==> config.mk <==
export PLATFORM = asap7
export DESIGN_NAME = regbank
export DESIGN_NICKNAME = d
export VERILOG_FILES = /design/src/rtl/regbank_pkg.sv /design/src/rtl/regbank_cell.sv /design/src/rtl/regbank.sv
export SDC_FILE = /design/constraint.sdc
export NUM_CORES = 1
export LEC_CHECK = 0
export BUFFER_PORTS_ARGS = -buffer_cell BUFx2_ASAP7_75t_R
export CORE_MARGIN = 0.5
export CORE_UTILIZATION = 40
export CORNER = WC
export CTS_CLUSTER_DIAMETER = 10
export CTS_CLUSTER_SIZE = 12
export DETAILED_ROUTE_END_ITERATION = 10
export PLACE_DENSITY = 0.67
export RECOVER_POWER = 100
export SYNTH_ARGS = -nofsm -noshare
export SYNTH_HDL_FRONTEND = slang
export SYNTH_HIERARCHICAL = 1
export SYNTH_MINIMUM_KEEP_SIZE = 0
export SYNTH_SLANG_ARGS = --single-unit
export TNS_END_PERCENT = 20
==> constraint.sdc <==
# times in ps, capacitances in fF
create_clock -name clk -period 880 [get_ports clk]
set_clock_uncertainty 15 [all_clocks]
set_input_delay 88 -clock clk [delete_from_list [all_inputs] [get_ports clk]]
set_output_delay 88 -clock clk [all_outputs]
set_load 2 [all_outputs]
==> src/rtl/regbank_pkg.sv <==
// Shared types and the word next-value rule for the regbank storage array.
package regbank_pkg;

    localparam int MAXW = 64;

    typedef enum logic [1:0] {
        LOAD  = 2'd0,
        CLEAR = 2'd1,
        INC   = 2'd2,
        DEC   = 2'd3
    } wr_op_e;

    // Operates on a MAXW-wide container; callers truncate back to their own WIDTH,
    // the mask keeps the wrap-around explicit for widths below MAXW.
    function automatic logic [MAXW-1:0] next_word(
        input wr_op_e          op,
        input logic [MAXW-1:0] cur,
        input logic [MAXW-1:0] data,
        input int              width
    );
        logic [MAXW-1:0] r;
        logic [MAXW-1:0] mask;
        mask = (width >= MAXW) ? '1 : ((MAXW'(1) << width) - MAXW'(1));
        case (op)
            LOAD:    r = data;
            CLEAR:   r = '0;
            INC:     r = cur + MAXW'(1);
            default: r = cur - MAXW'(1);
        endcase
        return r & mask;
    endfunction

endpackage

==> src/rtl/regbank_cell.sv <==
// One storage word of the bank: async-reset register applying a write command when enabled.
module regbank_cell
    import regbank_pkg::*;
#(
    parameter int WIDTH = 16
) (
    input  logic             clk,
    input  logic             rst_n,
    input  logic             en,
    input  wr_op_e           op,
    input  logic [WIDTH-1:0] d,
    output logic [WIDTH-1:0] q,
    output logic             zero
);

    logic [WIDTH-1:0] nxt;

    assign nxt  = WIDTH'(next_word(op, MAXW'(q), MAXW'(d), WIDTH));
    assign zero = (q == '0);

    always_ff @(posedge clk or negedge rst_n) begin
        if (!rst_n) begin
            q <= '0;
        end else if (en) begin
            q <= nxt;
        end
    end

endmodule

==> src/rtl/regbank.sv <==
// DEPTH x WIDTH register bank: one load/clear/inc/dec write port, two combinational
// read ports with optional write-to-read bypass, per-word zero flags.
module regbank
    import regbank_pkg::*;
#(
    parameter int  WIDTH  = 16,
    parameter int  DEPTH  = 8,
    parameter int  BYPASS = 1,
    localparam int AW     = (DEPTH > 1) ? $clog2(DEPTH) : 1
) (
    input  logic             clk,
    input  logic             rst_n,
    input  logic             wr_en,
    input  logic [1:0]       wr_op,
    input  logic [AW-1:0]    wr_addr,
    input  logic [WIDTH-1:0] wr_data,
    input  logic [AW-1:0]    rd_addr_a,
    output logic [WIDTH-1:0] rd_data_a,
    input  logic [AW-1:0]    rd_addr_b,
    output logic [WIDTH-1:0] rd_data_b,
    output logic             wr_err,
    output logic [DEPTH-1:0] zero_flags
);

    logic [WIDTH-1:0] q [DEPTH];
    logic [DEPTH-1:0] cell_en;
    logic [WIDTH-1:0] wr_cur;
    logic [WIDTH-1:0] wr_next;
    logic [WIDTH-1:0] stored_a;
    logic [WIDTH-1:0] stored_b;
    logic             wr_hit;
    logic             byp_a;
    logic             byp_b;
    wr_op_e           op_e;

    assign op_e = wr_op_e'(wr_op);

    // Address compare against every word index: an out-of-range address matches
    // nothing, so it enables no cell and reads back as 0 without extra checks.
    always_comb begin
        cell_en  = '0;
        wr_cur   = '0;
        stored_a = '0;
        stored_b = '0;
        for (int i = 0; i < DEPTH; i++) begin
            if (wr_addr == AW'(i)) begin
                cell_en[i] = wr_en;
                wr_cur     = q[i];
            end
            if (rd_addr_a == AW'(i)) stored_a = q[i];
            if (rd_addr_b == AW'(i)) stored_b = q[i];
        end
    end

    assign wr_hit  = |cell_en;
    assign wr_next = WIDTH'(next_word(op_e, MAXW'(wr_cur), MAXW'(wr_data), WIDTH));

    // Bypass is suppressed while in reset so reads show the cleared array.
    assign byp_a = (BYPASS != 0) && rst_n && wr_hit && (rd_addr_a == wr_addr);
    assign byp_b = (BYPASS != 0) && rst_n && wr_hit && (rd_addr_b == wr_addr);

    assign rd_data_a = byp_a ? wr_next : stored_a;
    assign rd_data_b = byp_b ? wr_next : stored_b;

    for (genvar g = 0; g < DEPTH; g++) begin : g_cell
        regbank_cell #(.WIDTH(WIDTH)) u_cell (
            .clk   (clk),
            .rst_n (rst_n),
            .en    (cell_en[g]),
            .op    (op_e),
            .d     (wr_data),
            .q     (q[g]),
            .zero  (zero_flags[g])
        );
    end

    always_ff @(posedge clk or negedge rst_n) begin
        if (!rst_n) begin
            wr_err <= 1'b0;
        end else begin
            wr_err <= wr_en && !wr_hit;
        end
    end

endmodule

==> results by group, run 1 <==
Outcome
  – Status: finished, violations left
  – Failing checks: slew limit

Power and ir drop
  – Max VDD drop: between 1.5 and 2 mV
  – Design Power: 974 uW
  – Static Leakage: 3.18 uW
  – Cell area power density: 3230 nW/um^2

Floorplan
  – Full die area: just under 800 um^2
  – Rows: 99
  – DIE HEIGHT: 27.9 um
  – # IOs: 71
  – Starting Density: approximately two fifths
  – Core area: 716 um^2
  – DIE WIDTH: roughly 28 um

Place
  – PortBufs: 69
  – Placed cells: approximately 2800
  – DP Wirelength: approximately 7500 um
  – Gpl congestion: 0.726

Synth
  – Post-synthesis instance total: between 2000 and 2500
  – Synthesis Warnings: 40
  – Synth Cell Area: 288 um^2
  – Netlist cell types: 53
  – Mapped Avg Cell Area: 0.119 um^2
  – Register area share after synthesis: 16.8%
  – Register bit total from synthesis: ~130

Finish
  – Fill cell count: 3517
  – Antenna cells: 0
  – Layout area overhead: 4.53%
  – Share of cells above drive strength 1: 37.9%
  – Fin nets: 2630
  – Largest Register: g_cell.u_cell/q
  – Finished Layout Cells: 2850
  – Max FFs per register: roughly 130
  – Top flop regs: g_cell.u_cell/q (128)

Detailed routing
  – WL M4: 1940 um
  – Length of routed M3 wiring: 4570 um
  – Post-route DRC violation count: 0
  – Routed Antenna Nets: 0
  – Drt pass-1 iters: 6
  – Per-cell routed wire length: 3.51 um
  – Top sig layer: M7
  – M2 Wirelength: 2860 um
  – Via count: 27700
  – DRT iter0 DRCs: 1107
  – Post-Route WL: between 10000 and 15000 um
  – Vias/cell: 9.72

Global route
  – Largest net degree at the start of global routing: 52
  – Overflow after GRT: 0
  – Gr usage total: roughly 15%
  – First-pass GRT wire length: 14100 um
  – Number of global-route vias before repair: roughly 23000

Worst setup path
  – Slowest stage delay, CP: ~100 ps
  – Crit Path Max Fanout: 14
  – Worst Path Arrival: between 700 and 800 ps
  – CP Cell Sequence: BUFx2, NOR2x1, AO22x1, AO22x1, OR3x1, FAx1, BUFx2, OAI21x1, AO221x1, AO21x1, XOR2x2, OA21x2, BUFx2
  – Worst Setup Start Kind: input port
  – CP Class: input port to primary output
  – CP Capture Type: primary output
  – Slowest-stage cell, CP: NOR2x1
  – WP buf/inv: 3
  – CP required: 777 ps
  – Cell family with most CP delay: compound AO/OA/AOI/OAI gates
  – Most used cell, CP: BUFx2

Clocking
  – CTS buffer count: 17
  – Worst-Skew Late Latency: 122 ps
  – Clk pin slew, worst setup/hold paths: 18 ps
  – CTS tree: done
  – H-tree depth: 4
  – CTS Root Cell: BUFx8
  – CTS Buffer Depth: 2
  – # clock sinks: 128

Hold path
  – Worst Hold Class: input port to register

Timing
  – Worst-Margin Slew: 365 ps
  – Min Tclk post-route: 867 ps
  – Final hold violations: 0
  – Slew Viols, Final: 52
  – Normalized max-slew margin: -14.2%
  – Final setup vio count: 0
  – Max Fclk: 1150 MHz
  – Period utilization: 98.6%

Flow run
  – Max Cap Violations: 0
where the power goes:
part / switching [uW] / internal, uW / total (uW)
Clock: 65.3 / 129 / 194
Sequential: 38.7 / 166 / 205
Combinational: 304 / 268 / 575
Total: 408 / 563 / 974
synth_stat cells (all sizes together):
| library cell | instances | area [um^2] |
|---|---|---|
| NAND3 | 1 | 0.160 |
| FA | 9 | 1.84 |
| NOR2 | 92 | 8.16 |
| OR2 | 50 | 4.61 |
| OA21 | 178 | 18.2 |
| NAND2 | 75 | 6.56 |
| AND5 | 17 | 3.38 |
| BUF | 214 | 23.5 |
| OAI21 | 37 | 4.32 |
| OR5 | 12 | 1.40 |
| OA211 | 30 | 3.50 |
| TIELO | 1 | 0.0437 |
| AOI221 | 1 | 0.204 |
| AO31 | 1 | 0.233 |
| AO32 | 161 | 18.8 |
| AND3 | 148 | 12.9 |
| AND4 | 76 | 7.76 |
| AO222 | 38 | 6.65 |
| AO221 | 99 | 14.4 |
| OA22 | 19 | 2.77 |
| XOR2 | 20 | 3.21 |
| NOR3 | 23 | 3.69 |
| OR3 | 63 | 5.51 |
| OAI22 | 17 | 2.48 |
| AO211 | 2 | 0.467 |
| AO22 | 64 | 8.40 |
| AOI21 | 23 | 2.68 |
| INV | 217 | 10.4 |
| OR4 | 77 | 7.86 |
| AOI211 | 10 | 1.75 |
| AO21 | 180 | 15.8 |
| XNOR2 | 102 | 16.4 |
| AOI22 | 12 | 1.75 |
| TIEHI | 8 | 0.350 |
| DFFASRHQN | 128 | 48.5 |
| OA31 | 4 | 0.875 |
| AND2 | 210 | 19.0 |
logic make-up (layout without fill, tap and decap cells):
family	after synthesis	in the layout	synth area share, %
XOR/XNOR	122	122	6.80
buffers and inverters	431	494	11.8
AO/OA/AOI/OAI	876	876	35.8
AND/OR/NAND/NOR	844	844	28.1
adder cells (fa/ha/maj)	9	9	0.637
flip-flops	128	128	16.8
other	9	129	0.136
path summary, 6_finish.rpt:
path / to / from / depth (start not counted) / slack [ps]
max in group asynchronous: g_cell[0].u_cell/q[4]$_DFFE_PN0P_ / rst_n / 3 / 638
min: g_cell[3].u_cell/q[7]$_DFFE_PN0P_ / wr_data[7] / 2 / 41
min reg2reg: g_cell[7].u_cell/q[3]$_DFFE_PN0P_ / g_cell[7].u_cell/q[3]$_DFFE_PN0P_ / 2 / 111
max reg2reg: g_cell[5].u_cell/q[8]$_DFFE_PN0P_ / g_cell[5].u_cell/q[1]$_DFFE_PN0P_ / 9 / 203
min in group asynchronous: g_cell[0].u_cell/q[11]$_DFFE_PN0P_ / rst_n / 3 / 94
max: rd_data_a[12] / wr_addr[1] / 13 / 13
cell usage in the layout (no fill, tap or decap), types with 17 or more instances in the layout:
cell,n
NAND2x1,75
AO221x1,99
OR3x1,63
AND4x1,75
INVx2,41
OA21x2,178
OA22x2,19
AND3x1,148
NOR2x1,91
INVx1,165
AO21x1,178
AND2x2,207
OA211x2,30
AO32x1,161
OR2x2,42
OAI22x1,17
TIEHIx1,128
DFFASRHQNx1,128
XNOR2x2,99
NOR3x1,23
AO22x1,64
AOI21x1,23
BUFx2,241
XOR2x2,20
OR4x1,77
OAI21x1,37
AO222x2,38
through the flow:
step                instance area [um^2]  hold slack, ps  TNS [ps]  util, %  setup slack, ps
floorplan                            294            44.8         0        -              119
global placement                     292            90.9         0     40.7             41.1
detailed placement                   292            90.8         0     40.7             33.0
CTS                                  301            10.2         0     42.0            0.200
global route                         302            28.6     -1.55     42.1           -0.876
finish                               302            40.7         0     42.1             12.7
worst reg2reg max path: cells and delay by family (launching register included):
kind | cells | stage delay [ps]
buf+inv | 2 | 106
compound gates | 6 | 347
fa+ha+maj | 1 | 76
flops | 1 | 118
final cells by class:
cell class	count	area, um^2	area share [%]
timing repair buffer	247	18.4	6.09
clock buffer	27	6.84	2.27
clock inverter	3	0.219	0.0725
sequential	128	48.5	16.1
tie	129	5.64	1.87
inverter	217	10.6	3.50
tap	248	7.23	2.40
multi-input combinational	1851	204	67.7
per-layer routing:
layer | up-vias | track usage [%]
M1 | 9318 | -
M2 | 14700 | 32.1
M3 | 3100 | 28.6
M4 | 455 | 7.76
M5 | 66 | 5.28
M6 | 8 | 0.318
M7 | - | 0.441
what timing repair did:
item                                   in CTS  in global routing
hold buffers                                2                  0
endpoints found under the hold margin      34                  0
setup endpoints to repair                  20                 14
pin swaps                                   2                  4
setup buffers                              24                 35
(Power assumes the default switching activity.)
==> run 2: changes to the inputs <==
ABC_AREA = 1   (was not set)
==> run 2 against run 1 <==
Clock-buffer cell count down 1. Area after synthesis up 14%. Design area up 17%. Die area up 13%. Sequential power up 11%. Non-clock buffer count down 47. Final cell count up 24%. Setup slack better by 1.5 ps. Sequential share of layout area down 2.3 points. The run still ends with slew limit unresolved. Core utilization up 1.3 points. Clock power about the same.
==> results by group, run 2 <==
Finish
  – Share of cells above drive strength 1: 22.1% (-16 points)
  – Max FFs per register: 128 (unchanged)
  – Multi-input logic area: 242 um^2 (+18%)
  – Layout area overhead: 7.28%
  – Top flop regs: g_cell.u_cell/q (128)
  – Fin nets: 3287 (+25%)
  – Register area: 48.5 um^2 (unchanged)
  – Most frequent cells in the layout: INVx1 (473), NAND2x1 (368), NOR2x1 (314)
  – Fill cell count: 4444 (+26%)
  – Most common cell after layout, fill and taps aside: INVx1
  – Antenna cells: 0 (unchanged)
  – Largest Register: g_cell.u_cell/q

Floorplan
  – Core area: 810 um^2 (+13%)
  – Rows: 105 (+6.1%)
  – Full die area: 877 um^2 (+13%)
  – DIE WIDTH: 29.6 um (+6.3%)
  – Starting Density: 40.5% (+0.17 points)
  – DIE HEIGHT: 29.6 um (+6.3%)
  – # IOs: 71 (unchanged)

Clocking
  – CTS Buffer Depth: 2 (unchanged)
  – # clock sinks: 128 (unchanged)
  – Clk pin slew, worst setup/hold paths: 20 ps (+2 ps)
  – CTS buffer count: 17 (unchanged)
  – H-tree depth: 4 (unchanged)
  – Worst-Skew Late Latency: 126 ps (+3 ps)
  – CTS Root Cell: BUFx8
  – CTS tree: done

Timing
  – Period utilization: 98.4% (-0.17 points)
  – Final setup vio count: 0 (unchanged)
  – Normalized max-slew margin: -33.0% (-19 points)
  – Min Tclk post-route: 866 ps (-1.46 ps)
  – Final hold violations: 0 (unchanged)
  – RSZ-0062 raised after global routing: false
  – Post-route setup TNS: 0 ps (unchanged)
  – Max Fclk: 1150 MHz (+0.17%)
  – Slew Viols, Final: 183 (+250%)
  – Worst-Margin Slew: 426 ps (+60.4 ps)

Synth
  – Post-synth top flop: DFFASRHQNx1
  – Post-synth top cells: INVx1 (523), NAND2x1 (364), NOR2x1 (314), OAI21x1 (266), AOI21x1 (245)
  – Netlist cell types: 43 (-19%)
  – Register bit total from synthesis: 128 (unchanged)
  – Synth top area cells: DFFASRHQNx1 (15%), NAND2x1 (9.7%), OAI21x1 (9.5%)
  – Top cell type's share of synthesized area: 14.8% (-2.0 points)
  – Synth area leader: DFFASRHQNx1
  – Synthesis Warnings: 40 (unchanged)
  – Async set-reset flop share out of synthesis: 100% (unchanged)
  – Post-synthesis instance total: 3038 (+26%)
  – Register area share after synthesis: 14.8% (-2.0 points)
  – Mapped Avg Cell Area: 0.108 um^2 (-9.6%)
  – Synth Cell Area: 328 um^2 (+14%)
  – Count leader, synth: INVx1

Place
  – DP Wirelength: 8130 um (+7.9%)
  – PortBufs: 69 (unchanged)
  – Gpl congestion: 0.682 (-6.1%)

Power and ir drop
  – Static Leakage: 3.34 uW (+5.1%)
  – Max VDD drop: 1.56 mV (-14%)
  – Design Power: 1130 uW (+16%)
  – Cell area power density: 3200 nW/um^2 (-0.84%)

Hold path
  – Worst Hold Class: input port to register
  – Hold path start: wr_op[1]

Detailed routing
  – Post-route DRC violation count: 0 (unchanged)
  – Routed Antenna Nets: 0 (unchanged)
  – M2 Wirelength: 3370 um (+18%)
  – WL M4: 1820 um (-6.3%)
  – DRT iter0 DRCs: 519 (-53%)
  – Per-cell routed wire length: 2.91 um (-17%)
  – Drt pass-1 iters: 5 (-1)
  – Vias/cell: 8.08 (-17%)
  – Length of routed M3 wiring: 4750 um (+4.0%)
  – Post-Route WL: 10300 um (+2.5%)
  – Via count: 28400 (+2.7%)

Worst setup path
  – Worst r2r src: g_cell[3].u_cell/q[11]$_DFFE_PN0P_
  – Worst setup startpoint: g_cell[0].u_cell/q[7]$_DFFE_PN0P_
  – CP required: 777 ps (about the same)
  – Worst Path Arrival: 763 ps (about the same)
  – Worst Setup Start Kind: register
  – Crit Path Max Fanout: 5 (-9)
  – CP Capture Type: primary output
  – CP Class: register to primary output

Outcome
  – Status: finished, violations left
  – Failing checks: slew limit

Global route
  – Largest net degree at the start of global routing: 59 (+13%)
  – Number of global-route vias before repair: 24000 (+4.0%)
  – Overflow after GRT: 0 (unchanged)
  – First-pass GRT wire length: 14800 um (+4.6%)
  – Gr usage total: 14.1% (-0.97 points)

Flow run
  – Max Cap Violations: 0 (unchanged)
## run 2: cell types whose count changed in the layout (fill, tap and decap cells not counted), sizes merged, moves of 60 or more
cell | previous run | this run
AOI22 | 12 | 85
XNOR2 | 102 | 13
INV | 220 | 556
OR4 | 77 | 2
AOI21 | 23 | 245
AO21 | 180 | 120
AND3 | 148 | 64
AO32 | 161 | 9
AO221 | 99 | 28
OAI21 | 37 | 266
NAND3 | 1 | 126
NAND2 | 75 | 399
NOR2 | 92 | 328
## run 2: worst max-delay path: stages (launching register included)
cell and delay, ps:
DFFASRHQNx1 124, INVx1 59, INVx1 36, OAI22x1 25, NOR2x1 36, NAND2x1 33
XOR2x2 60, NAND2x2 38, NOR2x1 26, NAND2x1 27, INVx1 21, AOI21x1 21
NAND2x1 18, AOI21x1 32, AOI21x1 31, BUFx2 47
## run 2: report_power, final
group / internal (uW) / switching [uW]
logic: 250 / 451
registers: 175 / 53.3
clock network: 127 / 67.1
total: 551 / 571
## run 2: final cells by class
type | instances | area share (%)
flip-flops and latches | 128 | 13.8
well taps | 263 | 2.18
multi-input cells | 2219 | 68.8
clock buffers | 26 | 1.90
clock inverters | 3 | 0.0705
inverters | 553 | 7.32
repair buffers | 200 | 4.34
tie cells | 129 | 1.61
## run 2: worst paths after layout
| path | endpoint | slack (ps) | cells past startpoint |
|---|---|---|---|
| min reg2reg | g_cell[1].u_cell/q[2]$_DFFE_PN0P_ | 79 | 1 |
| max reg2reg | g_cell[3].u_cell/q[15]$_DFFE_PN0P_ | 293 | 11 |
| min | g_cell[5].u_cell/q[13]$_DFFE_PN0P_ | 13 | 3 |
| max | rd_data_b[15] | 14 | 15 |
| max in group asynchronous | g_cell[2].u_cell/q[3]$_DFFE_PN0P_ | 630 | 3 |
| min in group asynchronous | g_cell[5].u_cell/q[8]$_DFFE_PN0P_ | 55 | 3 |
## run 2: repair_timing
item                                   in CTS  in global routing
setup buffers                               1                 30
setup endpoints to repair                  15                 26
endpoints found under the hold margin      44                  0
hold buffers                                2                  0
pin swaps                                   0                  1
## run 2: cells by family after synthesis
kind of cell | Yosys count | share of synthesized area [%]
other cells | 9 | 0.120
compound gates | 977 | 35.1
buf+inv | 682 | 11.2
xor+xnor | 54 | 2.68
simple gates | 1179 | 35.5
fa+ha+maj | 9 | 0.561
flops | 128 | 14.8
## run 2: metrics by stage
| step | area [um^2] | hold slack [ps] | instances | util [%] | setup slack [ps] |
|---|---|---|---|---|---|
| after floorplan | 333 | 44.8 | 3158 | - | 164 |
| after global placement | 342 | 80.0 | 3459 | 42.2 | 32.2 |
| after detailed placement | 342 | 81.5 | 3459 | 42.2 | 21.1 |
| after CTS | 349 | 4.27 | 3491 | 43.1 | 1.23 |
| after global routing | 352 | 12.1 | 3521 | 43.4 | 0.136 |
| final | 352 | 13.2 | 3521 | 43.4 | 14.1 |
## run 2: layer usage
metal	GRT usage (%)	part of all wire (%)	vias up
M1	-	-	10300
M2	32.6	33	15600
M3	27.0	46	2368
M4	6.18	18	214
M5	3.04	3.0	6
M6	0	0.097	0
M7	0	0	-
==> run 3: changes to the inputs <==
CELL_PAD_IN_SITES_DETAIL_PLACEMENT = 1   (was not set)
CELL_PAD_IN_SITES_GLOBAL_PLACEMENT = 1   (was not set)
PLACE_DENSITY = 0.79   (was 0.67)
==> run 3 against run 2 <==
Clock power fell by 4%. Core utilization rose by 0.21 points. Wire length rose by 7.7%. The flow still finishes with violations (slew limit). Sequential share of layout area fell by 0.067 points.
==> results by group, run 3 (synthesized netlist as in run 2, its figures left out) <==
Worst setup path
  – Cell family with most CP delay: buffers and inverters
  – Worst Setup Start Kind: register
  – WP buf/inv: 4 (unchanged)
  – CP Capture Type: primary output
  – CP Class: register to primary output
  – CP required: 777 ps (about the same)
  – Worst Path Arrival: 762 ps (about the same)
  – CP Cell Sequence: INVx1, INVx1, OAI22x1, NOR2x1, NAND3x1, NAND2x1, NAND2x1, NOR2x1, AOI21x1, INVx2, AOI21x1, NAND2x1, AOI21x1, AOI21x1, BUFx2
  – Slowest-stage cell, CP: DFFASRHQNx1
  – Slowest stage delay, CP: 115 ps (-9 ps)
  – Most used cell, CP: AOI21x1
  – Crit Path Max Fanout: 5 (unchanged)

Detailed routing
  – Drt pass-1 iters: 5 (unchanged)
  – DRT iter0 DRCs: 613 (+18%)
  – Routed Antenna Nets: 0 (unchanged)
  – Post-Route WL: 11000 um (+7.7%)
  – Per-cell routed wire length: 3.12 um (+7.2%)
  – Post-route DRC violation count: 0 (unchanged)
  – Via count: 29200 (+2.9%)
  – Vias/cell: 8.27 (+2.4%)

Flow run
  – Max Cap Violations: 0 (unchanged)

Timing
  – Setup WS post-layout: 14.6 ps (+0.494 ps)
  – Period utilization: 98.3% (about the same)
  – Normalized max-slew margin: -47.6% (-15 points)
  – Worst-Margin Slew: 472 ps (+46.5 ps)
  – RSZ-0062 raised after global routing: true
  – Min Tclk post-route: 865 ps (-0.494 ps)
  – Final setup vio count: 0 (unchanged)
  – Final hold violations: 0 (unchanged)
  – Max Fclk: 1160 MHz (about the same)
  – Slew Viols, Final: 61 (-67%)

Finish
  – Multi-input logic area: 242 um^2 (about the same)
  – Share of cells above drive strength 1: 22.8% (+0.75 points)
  – Most common cell after layout, fill and taps aside: INVx1
  – Largest Register: g_cell.u_cell/q
  – Fin nets: 3300 (+0.40%)
  – Register area: 48.5 um^2 (unchanged)
  – Top flop regs: g_cell.u_cell/q (128)
  – Most frequent cells in the layout: INVx1 (464), NAND2x1 (365), NOR2x1 (314)
  – Post-route cell area: 353 um^2 (+0.49%)
  – Max FFs per register: 128 (unchanged)
  – Fill cell count: 5733 (+29%)
  – Antenna cells: 0 (unchanged)
  – Layout area overhead: 7.81%

Place
  – Dpl cell area: 343 um^2 (+0.12%)
  – DP Wirelength: 8810 um (+8.4%)
  – Dpl ws: 33.4 ps (+12.3 ps)
  – Gpl congestion: 0.696 (+2.1%)
  – PortBufs: 69 (unchanged)

Floorplan
  – DIE WIDTH: 29.6 um (unchanged)
  – Starting Density: 40.5% (unchanged)
  – Full die area: 877 um^2 (unchanged)
  – Core area: 810 um^2 (unchanged)
  – DIE HEIGHT: 29.6 um (unchanged)
  – Rows: 105 (unchanged)
  – # IOs: 71 (unchanged)

Hold path
  – Worst Hold Class: input port to register

Power and ir drop
  – Max VDD drop: 1.70 mV (+9.5%)
  – Static Leakage: 3.36 uW (+0.53%)
  – Cell area power density: 3210 nW/um^2 (+0.26%)

Clocking
  – # clock sinks: 128 (unchanged)
  – CTS buffer count: 17 (unchanged)
  – CTS Buffer Depth: 2 (unchanged)
  – CTS Root Cell: BUFx8
  – H-tree depth: 4 (unchanged)
  – CTS tree: done
  – Clk pin slew, worst setup/hold paths: 20 ps (about the same)
  – Worst-Skew Late Latency: 123 ps (-3 ps)

Global route
  – Largest net degree at the start of global routing: 61 (+3.4%)
  – Gr usage total: 15.1% (+0.99 points)
  – First-pass GRT wire length: 15800 um (+6.7%)
  – Overflow after GRT: 0 (unchanged)
  – Number of global-route vias before repair: 25200 (+5.2%)

Outcome
  – Failing checks: slew limit
  – Status: finished, violations left
[run 3: changes by cell type in the layout (fill, tap and decap cells not counted), moves of 3 or more]
cell / delta
INVx2: +9
INVx1: -9
NAND2x1: -3
NAND2x2: +3
INVx4: +3
BUFx10: -3
BUFx2: +7
BUFx5: +3
BUFx8: -3
[run 3: layout make-up]
| type | instances | area share (%) |
|---|---|---|
| Sequential cell | 128 | 13.7 |
| Multi-Input combinational cell | 2219 | 68.5 |
| Timing Repair Buffer | 213 | 4.66 |
| Clock inverter | 14 | 0.491 |
| Tap cell | 263 | 2.17 |
| Inverter | 553 | 7.32 |
| Clock buffer | 18 | 1.52 |
| Tie cell | 129 | 1.60 |
[run 3: worst paths after layout]
| check | slack (ps) | start | end | depth (start not counted) |
|---|---|---|---|---|
| hold / removal | 32 | wr_data[7] | g_cell[1].u_cell/q[7]$_DFFE_PN0P_ | 4 |
| min in group asynchronous | 76 | rst_n | g_cell[5].u_cell/q[1]$_DFFE_PN0P_ | 3 |
| setup / recovery | 15 | g_cell[3].u_cell/q[4]$_DFFE_PN0P_ | rd_data_b[15] | 15 |
| setup reg to reg | 306 | g_cell[3].u_cell/q[11]$_DFFE_PN0P_ | g_cell[3].u_cell/q[15]$_DFFE_PN0P_ | 11 |
| hold reg to reg | 80 | g_cell[3].u_cell/q[2]$_DFFE_PN0P_ | g_cell[3].u_cell/q[2]$_DFFE_PN0P_ | 1 |
| max in group asynchronous | 594 | rst_n | g_cell[7].u_cell/q[15]$_DFFE_PN0P_ | 3 |
[run 3: power breakdown]
part	internal (uW)	leakage, uW	switching, uW	total (uW)
registers	175	0.334	55.1	230
logic	252	2.89	462	717
clock network	110	0.139	76.7	187
[run 3: routing by layer]
| layer | wire, um | track usage, % | vias up |
|---|---|---|---|
| M5 | 236 | 2.44 | 10 |
| M7 | 18 | 0.218 | - |
| M3 | 5250 | 29.9 | 2266 |
| M4 | 1810 | 5.69 | 242 |
| M1 | - | - | 10300 |
| M2 | 3720 | 35.1 | 16400 |
| M6 | 13 | 0.0879 | 4 |
[run 3: per-stage QoR]
step / power [uW] / setup TNS (ps) / std cells / hold WS [ps] / utilization, %
3_3_place_gp: 913 / 0 / 3465 / 81.0 / 42.3
2_1_floorplan: 781 / 0 / 3158 / 44.8 / -
5_1_grt: 1170 / -4.04 / 3537 / 25.0 / 43.6
4_1_cts: 1110 / 0 / 3502 / 12.6 / 43.2
6_report: 1130 / 0 / 3537 / 31.7 / 43.6
3_5_place_dp: 921 / 0 / 3465 / 83.2 / 42.3
[run 3: tightest hold or removal path: stages]
cell and delay (ps):
BUFx2 37, INVx1 17, OA21x2 32, AOI22x1 15
[run 3: repair_timing]
item / in CTS / in global routing
hold buffers: 2 / 0
endpoints found under the hold margin: 40 / 0
endpoints found under the setup margin: 18 / 22
setup buffers: 3 / 35
